## src/rtl/ritc_phase_shift_controller.sv

```systemverilog
`timescale 1ns/1ps
// ritc_phase_shift_controller
// Initiator for the RITC clock generator's dynamic phase-shift / reset port.
// One signed step command is expanded into single PSEN pulses. Each pulse
// waits for its PSDONE before the next is issued. A watchdog aborts a step
// whose PSDONE never arrives. A reset command holds the MMCM reset bit
// high for a fixed number of cycles.
//
// Ports
//   phase_control_clk : clock, shared with the generator's PSCLK
//   rst               : asynchronous active-high reset
//   cmd_valid/ready   : command handshake; ready only when idle and out of reset
//   cmd_reset         : 1 = MMCM reset command (cmd_steps ignored)
//   cmd_steps         : signed step count (>0 increment, <0 decrement)
//   ps_ctrl_out       : [0]=PSEN, [1]=PSINCDEC, [7]=MMCM reset, other bits 0
//   ps_ctrl_in        : [0]=PSDONE, other bits ignored
//   busy              : high whenever not idle
//   done              : one-cycle completion pulse
//   error             : sticky PSDONE timeout flag, cleared on next accept
//   position          : signed net accepted steps since last reset
module ritc_phase_shift_controller #(
  parameter int STEP_WIDTH      = 10,
  parameter int POS_WIDTH       = 16,
  parameter int TIMEOUT_CYCLES  = 255,
  parameter int RST_HOLD_CYCLES = 8
) (
  input  logic                  phase_control_clk,
  input  logic                  rst,
  input  logic                  cmd_valid,
  output logic                  cmd_ready,
  input  logic                  cmd_reset,
  input  logic [STEP_WIDTH-1:0] cmd_steps,
  output logic [7:0]            ps_ctrl_out,
  input  logic [7:0]            ps_ctrl_in,
  output logic                  busy,
  output logic                  done,
  output logic                  error,
  output logic [POS_WIDTH-1:0]  position
);

  localparam int TW = $clog2(TIMEOUT_CYCLES + 1);
  localparam int HW = $clog2(RST_HOLD_CYCLES + 1);

  typedef enum logic [1:0] {
    S_IDLE,
    S_ISSUE,
    S_WAIT_DONE,
    S_RESET_HOLD
  } state_t;

  state_t                state_q, state_d;
  logic [STEP_WIDTH-1:0] remaining_q, remaining_d;
  logic                  dir_q, dir_d;
  logic [TW-1:0]         timer_q, timer_d;
  logic [HW-1:0]         hold_q, hold_d;
  logic [POS_WIDTH-1:0]  position_q, position_d;
  logic                  error_q, error_d;
  logic                  done_q, done_d;
  logic                  busy_q, busy_d;
  logic                  psen_q, psen_d;
  logic                  incdec_q, incdec_d;
  logic                  mmcm_rst_q, mmcm_rst_d;

  logic psdone;
  logic unused_in;

  assign psdone    = ps_ctrl_in[0];
  assign unused_in = ^ps_ctrl_in[7:1];

  always_comb begin
    state_d     = state_q;
    remaining_d = remaining_q;
    dir_d       = dir_q;
    timer_d     = timer_q;
    hold_d      = hold_q;
    position_d  = position_q;
    error_d     = error_q;
    done_d      = 1'b0;

    case (state_q)
      S_IDLE: begin
        if (cmd_valid) begin
          error_d = 1'b0;
          if (cmd_reset) begin
            position_d = '0;
            hold_d     = HW'(RST_HOLD_CYCLES);
            state_d    = S_RESET_HOLD;
          end else if (cmd_steps == '0) begin
            done_d = 1'b1;
          end else begin
            // Magnitude as unsigned: the most negative value maps to 2^(W-1).
            remaining_d = cmd_steps[STEP_WIDTH-1] ? (~cmd_steps + STEP_WIDTH'(1)) : cmd_steps;
            dir_d       = ~cmd_steps[STEP_WIDTH-1];
            state_d     = S_ISSUE;
          end
        end
      end

      S_ISSUE: begin
        timer_d = '0;
        state_d = S_WAIT_DONE;
      end

      S_WAIT_DONE: begin
        // PSDONE takes priority over a watchdog expiry on the same edge.
        if (psdone) begin
          position_d  = dir_q ? (position_q + POS_WIDTH'(1)) : (position_q - POS_WIDTH'(1));
          remaining_d = remaining_q - STEP_WIDTH'(1);
          if (remaining_q == STEP_WIDTH'(1)) begin
            state_d = S_IDLE;
            done_d  = 1'b1;
          end else begin
            state_d = S_ISSUE;
          end
        end else if (timer_q == TW'(TIMEOUT_CYCLES - 1)) begin
          error_d     = 1'b1;
          done_d      = 1'b1;
          remaining_d = '0;
          state_d     = S_IDLE;
        end else begin
          timer_d = timer_q + TW'(1);
        end
      end

      S_RESET_HOLD: begin
        hold_d = hold_q - HW'(1);
        if (hold_q <= HW'(1)) begin
          state_d = S_IDLE;
          done_d  = 1'b1;
        end
      end

      default: state_d = S_IDLE;
    endcase

    // Outputs are registered from the next state so they line up with it.
    busy_d     = (state_d != S_IDLE);
    psen_d     = (state_d == S_ISSUE);
    incdec_d   = dir_d & ((state_d == S_ISSUE) | (state_d == S_WAIT_DONE));
    mmcm_rst_d = (state_d == S_RESET_HOLD);
  end

  always_ff @(posedge phase_control_clk or posedge rst) begin
    if (rst) begin
      state_q     <= S_IDLE;
      remaining_q <= '0;
      dir_q       <= 1'b0;
      timer_q     <= '0;
      hold_q      <= '0;
      position_q  <= '0;
      error_q     <= 1'b0;
      done_q      <= 1'b0;
      busy_q      <= 1'b0;
      psen_q      <= 1'b0;
      incdec_q    <= 1'b0;
      mmcm_rst_q  <= 1'b0;
    end else begin
      state_q     <= state_d;
      remaining_q <= remaining_d;
      dir_q       <= dir_d;
      timer_q     <= timer_d;
      hold_q      <= hold_d;
      position_q  <= position_d;
      error_q     <= error_d;
      done_q      <= done_d;
      busy_q      <= busy_d;
      psen_q      <= psen_d;
      incdec_q    <= incdec_d;
      mmcm_rst_q  <= mmcm_rst_d;
    end
  end

  assign cmd_ready   = (state_q == S_IDLE) && !rst;
  assign ps_ctrl_out = {mmcm_rst_q, 5'b00000, incdec_q, psen_q};
  assign busy        = busy_q;
  assign done        = done_q;
  assign error       = error_q;
  assign position    = position_q;

endmodule

```

## config.mk

```make
export PLATFORM = asap7
export DESIGN_NAME = ritc_phase_shift_controller
export DESIGN_NICKNAME = d
export VERILOG_FILES = /design/src/rtl/ritc_phase_shift_controller.sv
export SDC_FILE = /design/constraint.sdc
export NUM_CORES = 1
export LEC_CHECK = 0
export ABC_AREA = 1
export BUFFER_PORTS_ARGS = -buffer_cell BUFx2_ASAP7_75t_R
export CAP_MARGIN = 40
export CORE_ASPECT_RATIO = 1.25
export CORE_MARGIN = 1.2
export CORE_UTILIZATION = 60
export CORNER = BC
export DETAILED_ROUTE_END_ITERATION = 12
export PLACE_DENSITY = 0.83
export SYNTH_ARGS = -nofsm -noshare
export SYNTH_HDL_FRONTEND = slang
export SYNTH_SLANG_ARGS = --single-unit
```

## constraint.sdc

```tcl
# times in ps, capacitances in fF
create_clock -name phase_control_clk -period 300 [get_ports phase_control_clk]
set_clock_uncertainty 15 [all_clocks]
set_input_delay 15 -clock phase_control_clk [delete_from_list [all_inputs] [get_ports phase_control_clk]]
set_output_delay 15 -clock phase_control_clk [all_outputs]
set_load 1 [all_outputs]
```

Yosys cells after proc, flatten, opt, wreduce, memory -nomap -nowiden

Index checks and enable logic that the tools add are counted.

Reduce and logical (&&, ||, !) cells: 13
Shift-type cells: 0
Bitwise logic cells: 4
Add/sub/neg operators: 6
Divide/modulo/power cells: 0
Equal/unequal tests: 17
Mux-type cells: 42
$lt $le $gt $ge: 1
$mul: 0

Operator list:

| kind                                                                   | count |
|---|---|
| 16-bit two-way mux                                                     | 4 |
| 10-bit two-way mux                                                     | 6 |
| 16-bit one-hot mux with 2 select lines                                 | 1 |
| 10-bit one-hot mux with 2 select lines                                 | 1 |
| 16-bit by 1-bit adder with 16-bit output, second input constant        | 1 |
| 8-bit two-way mux                                                      | 2 |
| 2-bit inequality test, second input constant                           | 8 |
| 8-bit one-hot mux with 2 select lines                                  | 1 |
| 16-bit by 1-bit subtractor with 16-bit output, second input constant   | 1 |
| 1-bit two-way mux                                                      | 15 |
| 2-bit two-way mux                                                      | 6 |
| 10-bit by 1-bit adder with 10-bit output, second input constant        | 1 |
| 10-bit by 1-bit equality test with 1-bit output, second input constant | 1 |
| 10-bit zero test                                                       | 1 |
| 10-bit NOT                                                             | 1 |
| 10-bit by 1-bit subtractor with 10-bit output, second input constant   | 1 |
| 8-bit by 1-bit adder with 8-bit output, second input constant          | 1 |
| 2-bit equality test, second input constant                             | 4 |
| 8-bit equality test, second input constant                             | 1 |
| 4-bit two-way mux                                                      | 2 |
| 2-bit one-hot mux with 4 select lines                                  | 1 |
| 4-bit one-hot mux with 2 select lines                                  | 1 |
| 4-bit AND reduction                                                    | 2 |
| 2-bit nonzero test                                                     | 4 |
| 14 further kinds                                                       | 16 |

Memories kept: 0
Latch bits: 0
Register bits after elaboration: 47
ROM bits: 0
Output and inout bits: 28
Logic and storage cells: 95
RAM bits: 0
Bits of input ports: 22

Depth between registers and ports, before layout

Gate-level depths: netlist (run 1).

Word-level depth: 8
Mapped depth: 11
Depth with buffers taken out: 10

Worst setup path after synthesis (run 1)

Ideal clock, no wire load.

Path type: reg-to-reg
Start point: register dir_q
End point: register position_q[8], in the netlist position[8]
Buffers on the path: 2
Arrival: 207.0 ps
Data required time: 270.3 ps
Cell stages (with the launch flop): 10
Setup time: 14.7 ps
Clock period less this slack: 236.7 ps
Setup slack: 63.3 ps
Cell sequence: DFFASRHQNx1 -> BUFx6f -> INVx1 -> BUFx4f -> FAx1 -> NAND2x1 -> OAI21x1 -> AO21x1 -> XOR2x2 -> AO21x2

Word-level cells in the longest chain between the ends: 3

Ends and longest elaborated chain:

| item                                   | RTL line | text |
|---|---|---|
| start, declared                        | 53       | `logic dir_q, dir_d;` |
| start signal, assigned                 | 160      | `dir_q <= dir_d;` |
| 16-bit two-way mux                     | 107      | `position_d = dir_q ? (position_q + POS_WIDTH'(1)) : (position_q - POS_WIDTH'(1));` |
| 16-bit two-way mux                     | 106      | `if (psdone) begin` |
| 16-bit one-hot mux with 2 select lines | 80       | `case (state_q)` |
| end signal, assigned                   | 163      | `position_q <= position_d;` |
| end, declared                          | 56       | `logic [POS_WIDTH-1:0] position_q, position_d;` |

Every way passes these cells. The select of a mux whose other input is x is not followed.
A chain may end at the register's enable or synchronous reset.

Worst setup path in the final report (run 1)

Start point: register dir_q
End point: register position_q[12], in the netlist position[12]

Same word-level chain as after synthesis.

==> results of run 1 <==
==> worst max-delay path, stage by stage, from the launching register on <==
cell	delay, ps
DFFASRHQNx1	56
BUFx6f	28
XOR2x2	33
INVx1	11
NAND2x1	19
NOR2x1	17
NAND3x1	18
NAND2x1	12
AO21x1	19
OAI21x1	9
==> path summary, 6_finish.rpt <==
path	cells past startpoint	from	slack, ps	endpoint
max	9	dir_q	46	position[12]
min	5	cmd_reset	3	psen_q
max reg2reg	9	dir_q	46	position[12]
min reg2reg	1	hold_q[3]	25	hold_q[3]
max in group asynchronous	4	rst	235	state_q[0]
min in group asynchronous	4	rst	4	remaining_q[6]
==> metrics by stage <==
stage	hold slack (ps)	power, W	worst slack [ps]	utilization	cells
3_3_place_gp	21.9	0.00169	56.4	0.686	607
6_report	3.23	0.00182	45.9	0.708	635
3_5_place_dp	21.9	0.00171	54.5	0.686	607
4_1_cts	0.690	0.00182	48.1	0.707	633
5_1_grt	0.771	0.00189	38.5	0.708	635
2_1_floorplan	5.53	0.00161	63.3	-	508
==> kinds of logic after synthesis <==
kind of cell | count (synthesis) | share of synthesized area
xor+xnor | 36 | 0.102
other cells | 2 | 0.00154
simple gates | 159 | 0.264
buf+inv | 98 | 0.0972
compound gates | 115 | 0.219
flops | 47 | 0.313
fa+ha+maj | 1 | 0.00359
==> cell type report <==
cell class	instances	area, um^2
tap	78	2.27
clock buffer	5	0.365
sequential	47	17.8
multi-input combinational	311	33.4
fill	498	26.5
clock inverter	2	0.160
tie	52	2.27
timing repair buffer	63	4.72
inverter	77	3.43
==> report_power, final <==
group,total [W],leakage [nW],switching [W],internal (W)
Sequential,0.000468,5.24,0.000125,0.000344
Clock,0.000107,0.332,0.0000795,0.0000271
Combinational,0.00124,28.5,0.000663,0.000580
==> cell usage in the layout, fill, tap and decap left out, types with 5 or more instances in the layout <==
master | Yosys | routed
AND2x2 | 16 | 16
AND3x1 | 22 | 22
AO21x1 | 33 | 33
AO22x1 | 6 | 6
AO32x1 | 6 | 6
AOI21x1 | 20 | 20
BUFx2 | 12 | 63
DFFASRHQNx1 | 47 | 47
INVx1 | 73 | 73
NAND2x1 | 55 | 55
NOR2x1 | 39 | 39
NOR2x2 | 6 | 6
OA21x2 | 15 | 15
OAI21x1 | 32 | 32
OR2x2 | 5 | 5
TIEHIx1 | 1 | 47
TIELOx1 | 1 | 5
XNOR2x2 | 10 | 10
XOR2x2 | 25 | 25
==> registers in the layout, summed over array words and instances (netlist names) <==
name and flops:
error 1, mmcm_rst_q 1, done 1, state_q 2, psen_q 1, incdec_q 1, timer_q 8, busy 1
hold_q 4, dir_q 1, remaining_q 10, position 16
==> metal layers <==
metal  track usage  routed length (um)
M2           0.166                 331
M3           0.211                 597
M4          0.0226                  79
M5          0.0244                  28
M6               0                   0
M7               0                   0
==> impl_results.md, run 1 <==
* Transition time of the tightest slew-check pin at between 100 and 150 ps
* Power Dens Cells at 28200 mW/mm^2
* Most used standard cell by instance count after synthesis: INVx1
* Maximum net fanout on the critical path at 23
* Finish-stage setup viols at 0
* Placer Congestion at a little under 0.6
* Initial standard-cell utilization of the core at 0.625
* Overflow left after global routing at 0
* Nets at just under 600
* Num ports at 50
* Post-synthesis cell type count at 35
* Final worst-path cycle share at 0.847
* CP arrival at approximately 270 ps
* Vias after detailed routing at 4031
* Antenna cells at 0
* First-pass GRT wire length at 1.73 mm
* Type of the most critical hold path: input port to flip-flop
* DR vias/cell at about 6.3
* Die X at ~11 um
* Synthesized area per cell at ~0.12 um^2
* CTS sink count at between 40 and 50
* Number of warnings printed during yosys synthesis at 1
* Clock slew at reported path FFs at 33 ps
* H-tree Lvls at 2
* Result of the run: finished, final reports clean
* Core Rows at 39
* Overall Global Routing Usage at 0.0883
* Number of max-slew violations in the final report at 0
* Required time of the critical path at ~310 ps
* Maximum clock frequency at approximately 4000 MHz
* Max-cap violations at 0
* Library cell with the largest summed area after synthesis: DFFASRHQNx1
* Fraction of registers with async set/reset at 1.00
* Summed area of non-filler cells in the final layout at 64.4 um^2
* WL/cell at 1.63 um
* Relative max-transition margin at 0.653
* Area of the core at 91.0 um^2
* Antenna-violating nets left at 0
* Post-synthesis register bit count at 47
* Unrepaired setup endpoints after global routing: false
* Ranking of synthesized cells by instance count: 73 x INVx1, 55 x NAND2x1, 47 x DFFASRHQNx1
* WS Path Type: flip-flop to flip-flop
* Post-detailed-placement half-perimeter wirelength at approximately 800 um
* Num CTS Buffers at 5
* Sequential cell area fraction in the yosys report at 0.313
* Port Buf Inserts at 37
* Placed standard-cell area at roughly 62 um^2
* TritonRoute pass-1 iters at 6
* CTS root buffer: BUFx2
* Yosys top cell area share at 0.313
* Cell count after synthesis at ~460
* Cell types occupying the most area after synthesis: DFFASRHQNx1 31%, NAND2x1 8.5%, XOR2x2 7.1%
* Share of final-layout standard cells stronger than drive strength 1 at 0.282
* Setup fix buffers added after clock tree synthesis at 0
* Die extent in y at 13.3 um
* Post-cts resize count at 0
* Aggregate negative setup slack at 0 ps
* Startpoint types: flip-flop
* DR iter-0 viols at 86
* TritonCTS clock tree: built
* Count of final hold-check violations at 0
* Drt drc at 0
* Area of the die at around 150 um^2
* Number of global-route vias before repair at just under 4k
* Endpoint type of the worst setup path: flip-flop
* Largest net degree at the start of global routing at 48
* Leakage component of the power at around 34 nW
* Number of buffers inserted for hold repair after clock tree synthesis at 19
* Clock tree buffer depth at 2
* Area added between synthesis and finish at 13.4%
* DRT Wirelength at between 1 and 1.5 mm
* Minimum period implied by the final worst setup slack at approximately 250 ps
* VDD IR-drop max at around 6.6 mV
* Summed instance area of the synthesized netlist at approximately 57 um^2
* Skew-Pair Late Insertion Delay at approximately 43 ps
* Most used flip-flop cell after synthesis: DFFASRHQNx1
Note: power is estimated with default switching activity, not from simulation.
==> run 2, diff against run 1 <==
Settings changed: ABC_AREA 1 to 0, CORE_UTILIZATION 60 to 59, PLACE_DENSITY 0.83 to 0.82.
Clock period 300 ps to 242 ps, I/O delays scaled along.
==> impl_results.md, run 2 <==
* Overflow left after global routing at 0 (unchanged)
* Synthesized area per cell at 0.130 um^2 (+4.9%)
* Area fraction in compound gates after synthesis at 0.229 (+0.0109)
* DRT Wirelength at 1.06 mm (+2.6%)
* Drt drc at 0 (unchanged)
* Power Total at 0.00197 W (+8.4%)
* Aggregate negative setup slack at 0 ps (unchanged)
* Cell types occupying the most area after synthesis: DFFASRHQNx1 36%, AO21x1 4.7%, BUFx2 4.7%
* Post-synthesis register bit count at 47 (unchanged)
* Cell count after synthesis at 385 (-16%)
* Clock tree buffer depth at 2 (unchanged)
* Count of final hold-check violations at 0 (unchanged)
* WL M3 at 596 um (-0.17%)
* CTS root buffer: BUFx2
* Maximum net fanout on the critical path at 5 (-78%)
* Number of max-slew violations in the final report at 0 (unchanged)
* Number of global-route vias before repair at 3850 (-1.6%)
* Final worst-path cycle share at 0.995 (+0.148)
* Most common cell after layout, fill and taps aside: BUFx2
* DR vias/cell at 6.91 (+8.9%)
* Finish-stage setup viols at 0 (unchanged)
* Yosys top cell area share at 0.355 (+0.0419)
* Area of the die at 135 um^2 (-8.3%)
* WS Path Type: flip-flop to flip-flop
* Leakage component of the power at 33.4 nW (-2.2%)
* Post-detailed-placement half-perimeter wirelength at 786 um (-1.7%)
* TritonRoute pass-1 iters at 4 (-2)
* Relative max-transition margin at 0.632 (-0.0210)
* Area added between synthesis and finish at 22.9%
* First-pass GRT wire length at 1.75 mm (+0.98%)
* Num CTS Buffers at 5 (unchanged)
* Largest net degree at the start of global routing at 48 (unchanged)
* Minimum period implied by the final worst setup slack at 241 ps (-13.4 ps)
* Combinational family with the most area after synthesis: simple AND/OR/NAND/NOR gates
* Unrepaired setup endpoints after global routing: true
* Sequential cell area fraction in the yosys report at 0.355 (+0.0419)
* Area of the core at 81.5 um^2 (-10%)
* Transition time of the tightest slew-check pin at 118 ps (+6.73 ps)
* Endpoint type of the worst setup path: flip-flop
* Vias after detailed routing at 4092 (+1.5%)
* H-tree Lvls at 2 (unchanged)
* Max-cap violations at 0 (unchanged)
* Ranking of synthesized cells by instance count: 47 x DFFASRHQNx1, 47 x INVx1, 32 x BUFx2
* Most used cells in the layout excluding fill and tap cells: 68 x BUFx2, 47 x DFFASRHQNx1, 47 x TIEHIx1
* Maximum clock frequency at 4150 MHz (+5.6%)
* Routed length on M2 at 336 um (+1.5%)
* Adder and majority cell fraction of the synthesized area at 0.00407 (+0.000481)
* Library cell with the largest summed area after synthesis: DFFASRHQNx1
* Nets at 540 (-6.9%)
* WL/cell at 1.80 um (+10%)
* Overall Global Routing Usage at 0.0967 (+0.00839)
* Post-synthesis cell type count at 40 (+14%)
* Post-synthesis share of cell area spent on xor and xnor gates at 0.0608 (-0.0411)
* Uppermost layer routed: M5
* Port Buf Inserts at 37 (unchanged)
* Skew-Pair Late Insertion Delay at 44 ps (about the same)
* Most used flip-flop cell after synthesis: DFFASRHQNx1
* CP arrival at 256 ps (-13 ps)
* Share of synthesized cell area in and, or, nand and nor gates at 0.256 (-0.00747)
* Core Rows at 37 (-5.1%)
* Share of final-layout standard cells stronger than drive strength 1 at 0.363 (+0.0811)
* Placer Congestion at 0.608 (+2.9%)
* Required time of the critical path at 257 ps (-57 ps)
* Fraction of registers with async set/reset at 1.00 (unchanged)
* Initial standard-cell utilization of the core at 0.615 (-0.00932)
* Startpoint types: flip-flop
* Result of the run: finished, final reports clean
* Die X at 10.6 um (-4.2%)
* Power Dens Cells at 32000 mW/mm^2 (+13%)
* Number of flip-flops in the largest register at 16 (unchanged)
* CTS sink count at 47 (unchanged)
* Type of the most critical hold path: input port to flip-flop
* Clock slew at reported path FFs at 35 ps (+2 ps)
* Antenna cells at 0 (unchanged)
* DR iter-0 viols at 108 (+26%)
* Sum of M4 wire segment lengths after detailed routing at 97 um (+23%)
* Number of warnings printed during yosys synthesis at 1 (unchanged)
* Post-cts resize count at 0 (unchanged)
* TritonCTS clock tree: built
* VDD IR-drop max at 7.07 mV (+6.7%)
* Antenna-violating nets left at 0 (unchanged)
* Die extent in y at 12.7 um (-4.3%)
* Summed instance area of the synthesized netlist at 50.1 um^2 (-12%)
* Num ports at 50 (unchanged)
==> run 2: logic make-up (layout without fill, tap and decap cells) <==
family / Yosys count / in the layout
XOR/XNOR: 19 / 19
adder cells (fa/ha/maj): 1 / 1
AND/OR/NAND/NOR: 132 / 132
AO/OA/AOI/OAI: 103 / 103
flip-flops: 47 / 47
buffers and inverters: 81 / 164
other: 2 / 52
==> run 2: final cells by class <==
class                           count  area, um^2
Clock buffer                        5       0.365
Sequential cell                    47        17.8
Clock inverter                      3       0.496
Fill cell                         441        19.8
Multi-Input combinational cell    255        27.6
Tie cell                           52        2.27
Tap cell                           74        2.16
Timing Repair Buffer              109        8.79
Inverter                           47        2.11
==> run 2: timing repair <==
| item | 4_1_cts | 5_1_grt |
|---|---|---|
| gates cloned | 1 | 1 |
| hold buffers | 24 | 0 |
| pin swaps | 1 | 7 |
| setup buffers | 2 | 6 |
| hold endpoints to repair | 70 | 0 |
| setup endpoints to repair | 4 | 13 |
==> run 2: stage by stage <==
step	hold slack (ps)	instances	cell area, um^2	setup WS [ps]	util
after global placement	20.8	550	58.1	4.23	0.713
after floorplan	1.69	435	52.6	-20.2	-
after CTS	1.46	585	61.0	-3.75	0.748
after detailed placement	21.2	550	58.1	0.781	0.713
final	2.53	592	61.6	1.28	0.756
after global routing	0.253	592	61.6	-2.97	0.756
==> run 2: metal layers <==
metal,vias to the layer above,track usage
M1,1560,-
M3,258,0.225
M7,-,0
M4,43,0.0256
M5,0,0.0238
M2,2231,0.190
M6,0,0
==> run 2: worst max-delay path, stage by stage, from the launching register on <==
cell,delay [ps]
DFFASRHQNx1,55
BUFx3,21
OR5x1,26
AO21x1,19
OR4x1,32
OR4x1,24
OA211x2,27
OAI21x1,6
==> run 2: worst paths after layout <==
path / from / to / cells after the start / slack [ps]
setup / recovery: position[1] / position[13] / 7 / 1
hold / removal: cmd_reset / done / 5 / 3
setup reg to reg: position[1] / position[13] / 7 / 1
hold reg to reg: error / error / 1 / 25
max in group asynchronous: rst / hold_q[3] / 5 / 169
min in group asynchronous: rst / position[0] / 5 / 3
==> run 2: power by group <==
group / total (W) / internal [W] / switching, W
registers: 0.000537 / 0.000403 / 0.000134
clock network: 0.000146 / 0.0000390 / 0.000107
logic: 0.00129 / 0.000648 / 0.000640
==> run 3, diff against run 2 <==
Settings changed: HOLD_SLACK_MARGIN set to 2.0.
Clock period 242 ps to 260 ps, I/O delays scaled along.
==> impl_results.md, run 3 (synthesized netlist as in run 2, its figures left out) <==
* DR vias/cell at 7.09 (+2.5%)
* Relative max-transition margin at 0.586 (-0.0456)
* Routed length on M2 at 320 um (-4.8%)
* Max-cap violations at 0 (unchanged)
* CTS sink count at 47 (unchanged)
* Die extent in y at 12.7 um (unchanged)
* Placed Cells incl. Taps at 536 (-2.5%)
* Number of global-route vias before repair at 3767 (-2.2%)
* Minimum setup slack after placement at 14.4 ps (+13.7 ps)
* Die X at 10.6 um (unchanged)
* Num CTS Buffers at 5 (unchanged)
* VDD IR-drop max at 6.41 mV (-9.4%)
* Result of the run: finished, final reports clean
* Finish-stage setup viols at 0 (unchanged)
* Fin Hold WS at 0.953 ps (-1.58 ps)
* Power Dens Cells at 29600 mW/mm^2 (-7.5%)
* Most used cells in the layout excluding fill and tap cells: 68 x BUFx2, 47 x DFFASRHQNx1, 47 x TIEHIx1
* First-pass GRT wire length at 1.71 mm (-2.1%)
* Minimum period implied by the final worst setup slack at 256 ps (+15.8 ps)
* Leakage component of the power at 31.2 nW (-6.6%)
* Overall Global Routing Usage at 0.0958 (-0.000947)
* Power Total at 0.00177 W (-10%)
* Area of the core at 81.5 um^2 (unchanged)
* Placer Congestion at 0.593 (-2.5%)
* Largest net degree at the start of global routing at 48 (unchanged)
* Sum of M4 wire segment lengths after detailed routing at 102 um (+5.2%)
* WS Path Type: flip-flop to flip-flop
* Type of the most critical hold path: input port to async pin
* Initial standard-cell utilization of the core at 0.615 (unchanged)
* Area of the die at 135 um^2 (unchanged)
* Number of flip-flops in the largest register at 16 (unchanged)
* Overflow left after global routing at 0 (unchanged)
* DRT Wirelength at 1.04 mm (-1.8%)
* Port Buf Inserts at 37 (unchanged)
* Finished Layout Cells at 572 (-3.4%)
* Antenna-violating nets left at 0 (unchanged)
* Count of final hold-check violations at 0 (unchanged)
* Maximum net fanout on the critical path at 13 (+8)
* TritonCTS clock tree: built
* Post-detailed-placement half-perimeter wirelength at 762 um (-3.0%)
* Vias after detailed routing at 4053 (-0.95%)
* CTS root buffer: BUFx2
* Drt drc at 0 (unchanged)
* Skew-Pair Late Insertion Delay at 45 ps (+2 ps)
* WL M3 at 592 um (-0.67%)
* Finished Core Util at 0.735 (-0.0217)
* Antenna cells at 0 (unchanged)
* CP arrival at 272 ps (+16 ps)
* Area added between synthesis and finish at 19.4%
* Post-cts resize count at 0 (unchanged)
* Register-to-Register Path Depth at 8 (+1)
* Final worst-path cycle share at 0.986 (-0.00826)
* Core Rows at 37 (unchanged)
* Unrepaired setup endpoints after global routing: false
* Transition time of the tightest slew-check pin at 132 ps (+14.6 ps)
* Maximum clock frequency at 3900 MHz (-6.1%)
* Share of final-layout standard cells stronger than drive strength 1 at 0.337 (-0.0256)
* Number of max-slew violations in the final report at 0 (unchanged)
* Num ports at 50 (unchanged)
* Startpoint types: flip-flop
* TritonRoute pass-1 iters at 4 (unchanged)
* H-tree Lvls at 2 (unchanged)
* Clock tree buffer depth at 2 (unchanged)
* DR iter-0 viols at 102 (-5.6%)
* Worst Setup Slack, final at 3.52 ps (+2.24 ps)
* Required time of the critical path at 275 ps (+18 ps)
* Most common cell after layout, fill and taps aside: BUFx2
* WL/cell at 1.83 um (+1.6%)
* Fillcell total at 451 (+2.3%)
* Nets at 520 (-3.7%)
* Endpoint type of the worst setup path: flip-flop
* Clock slew at reported path FFs at 37 ps (+2 ps)
## run 3: changes by cell type in the layout (fill, tap and decap cells not counted), sizes merged
cell  before  now
BUF      114   94
## run 3: where the power goes
part | internal [W] | switching [W] | total [W]
Clock | 0.0000357 | 0.000101 | 0.000137
Sequential | 0.000375 | 0.000130 | 0.000505
Combinational | 0.000553 | 0.000576 | 0.00113
Total | 0.000964 | 0.000807 | 0.00177
## run 3: worst max-delay path: stages (launching register included)
cell and delay (ps):
DFFASRHQNx1 51, BUFx3 19, INVx5 5, BUFx3 22, AO21x1 28, OR4x1 34, OR4x1 28, OA211x2 30
OAI21x1 6
## run 3: worst paths after layout
check	start	to	slack, ps
setup reg to reg	dir_q	position[13]	4
hold / removal	rst	position[0]	1
hold reg to reg	error	error	25
max in group asynchronous	rst	position[12]	181
min in group phase_control_clk	cmd_steps[0]	remaining_q[0]	4
setup / recovery	dir_q	position[13]	4
## run 3: what timing repair did
item                                    in CTS  in global routing
hold endpoints to repair                    72                  0
setup buffers                                0                  2
endpoints found under the setup margin       0                  2
hold buffers                                26                  0
## run 3: stage by stage
step | cell area [um^2] | setup TNS, ps
6_report | 59.9 | 0
5_1_grt | 59.9 | 0
4_1_cts | 59.7 | 0
3_5_place_dp | 56.9 | 0
3_3_place_gp | 56.9 | 0
2_1_floorplan | 52.6 | -3.37
## run 3: cell type report
class / instances / area (um^2) / area share
Clock buffer: 5 / 0.365 / 0.00609
Clock inverter: 3 / 0.481 / 0.00804
Inverter: 47 / 2.11 / 0.0353
Multi-Input combinational cell: 255 / 27.6 / 0.461
Sequential cell: 47 / 17.8 / 0.298
Tap cell: 74 / 2.16 / 0.0361
Tie cell: 52 / 2.27 / 0.0380
Timing Repair Buffer: 89 / 7.04 / 0.118
## run 3: routing by layer
layer / part of all wire / GRT usage
M2: 0.31 / 0.193
M3: 0.57 / 0.221
M4: 0.098 / 0.0208
M5: 0.028 / 0.0259
M6: 0 / 0
M7: 0 / 0
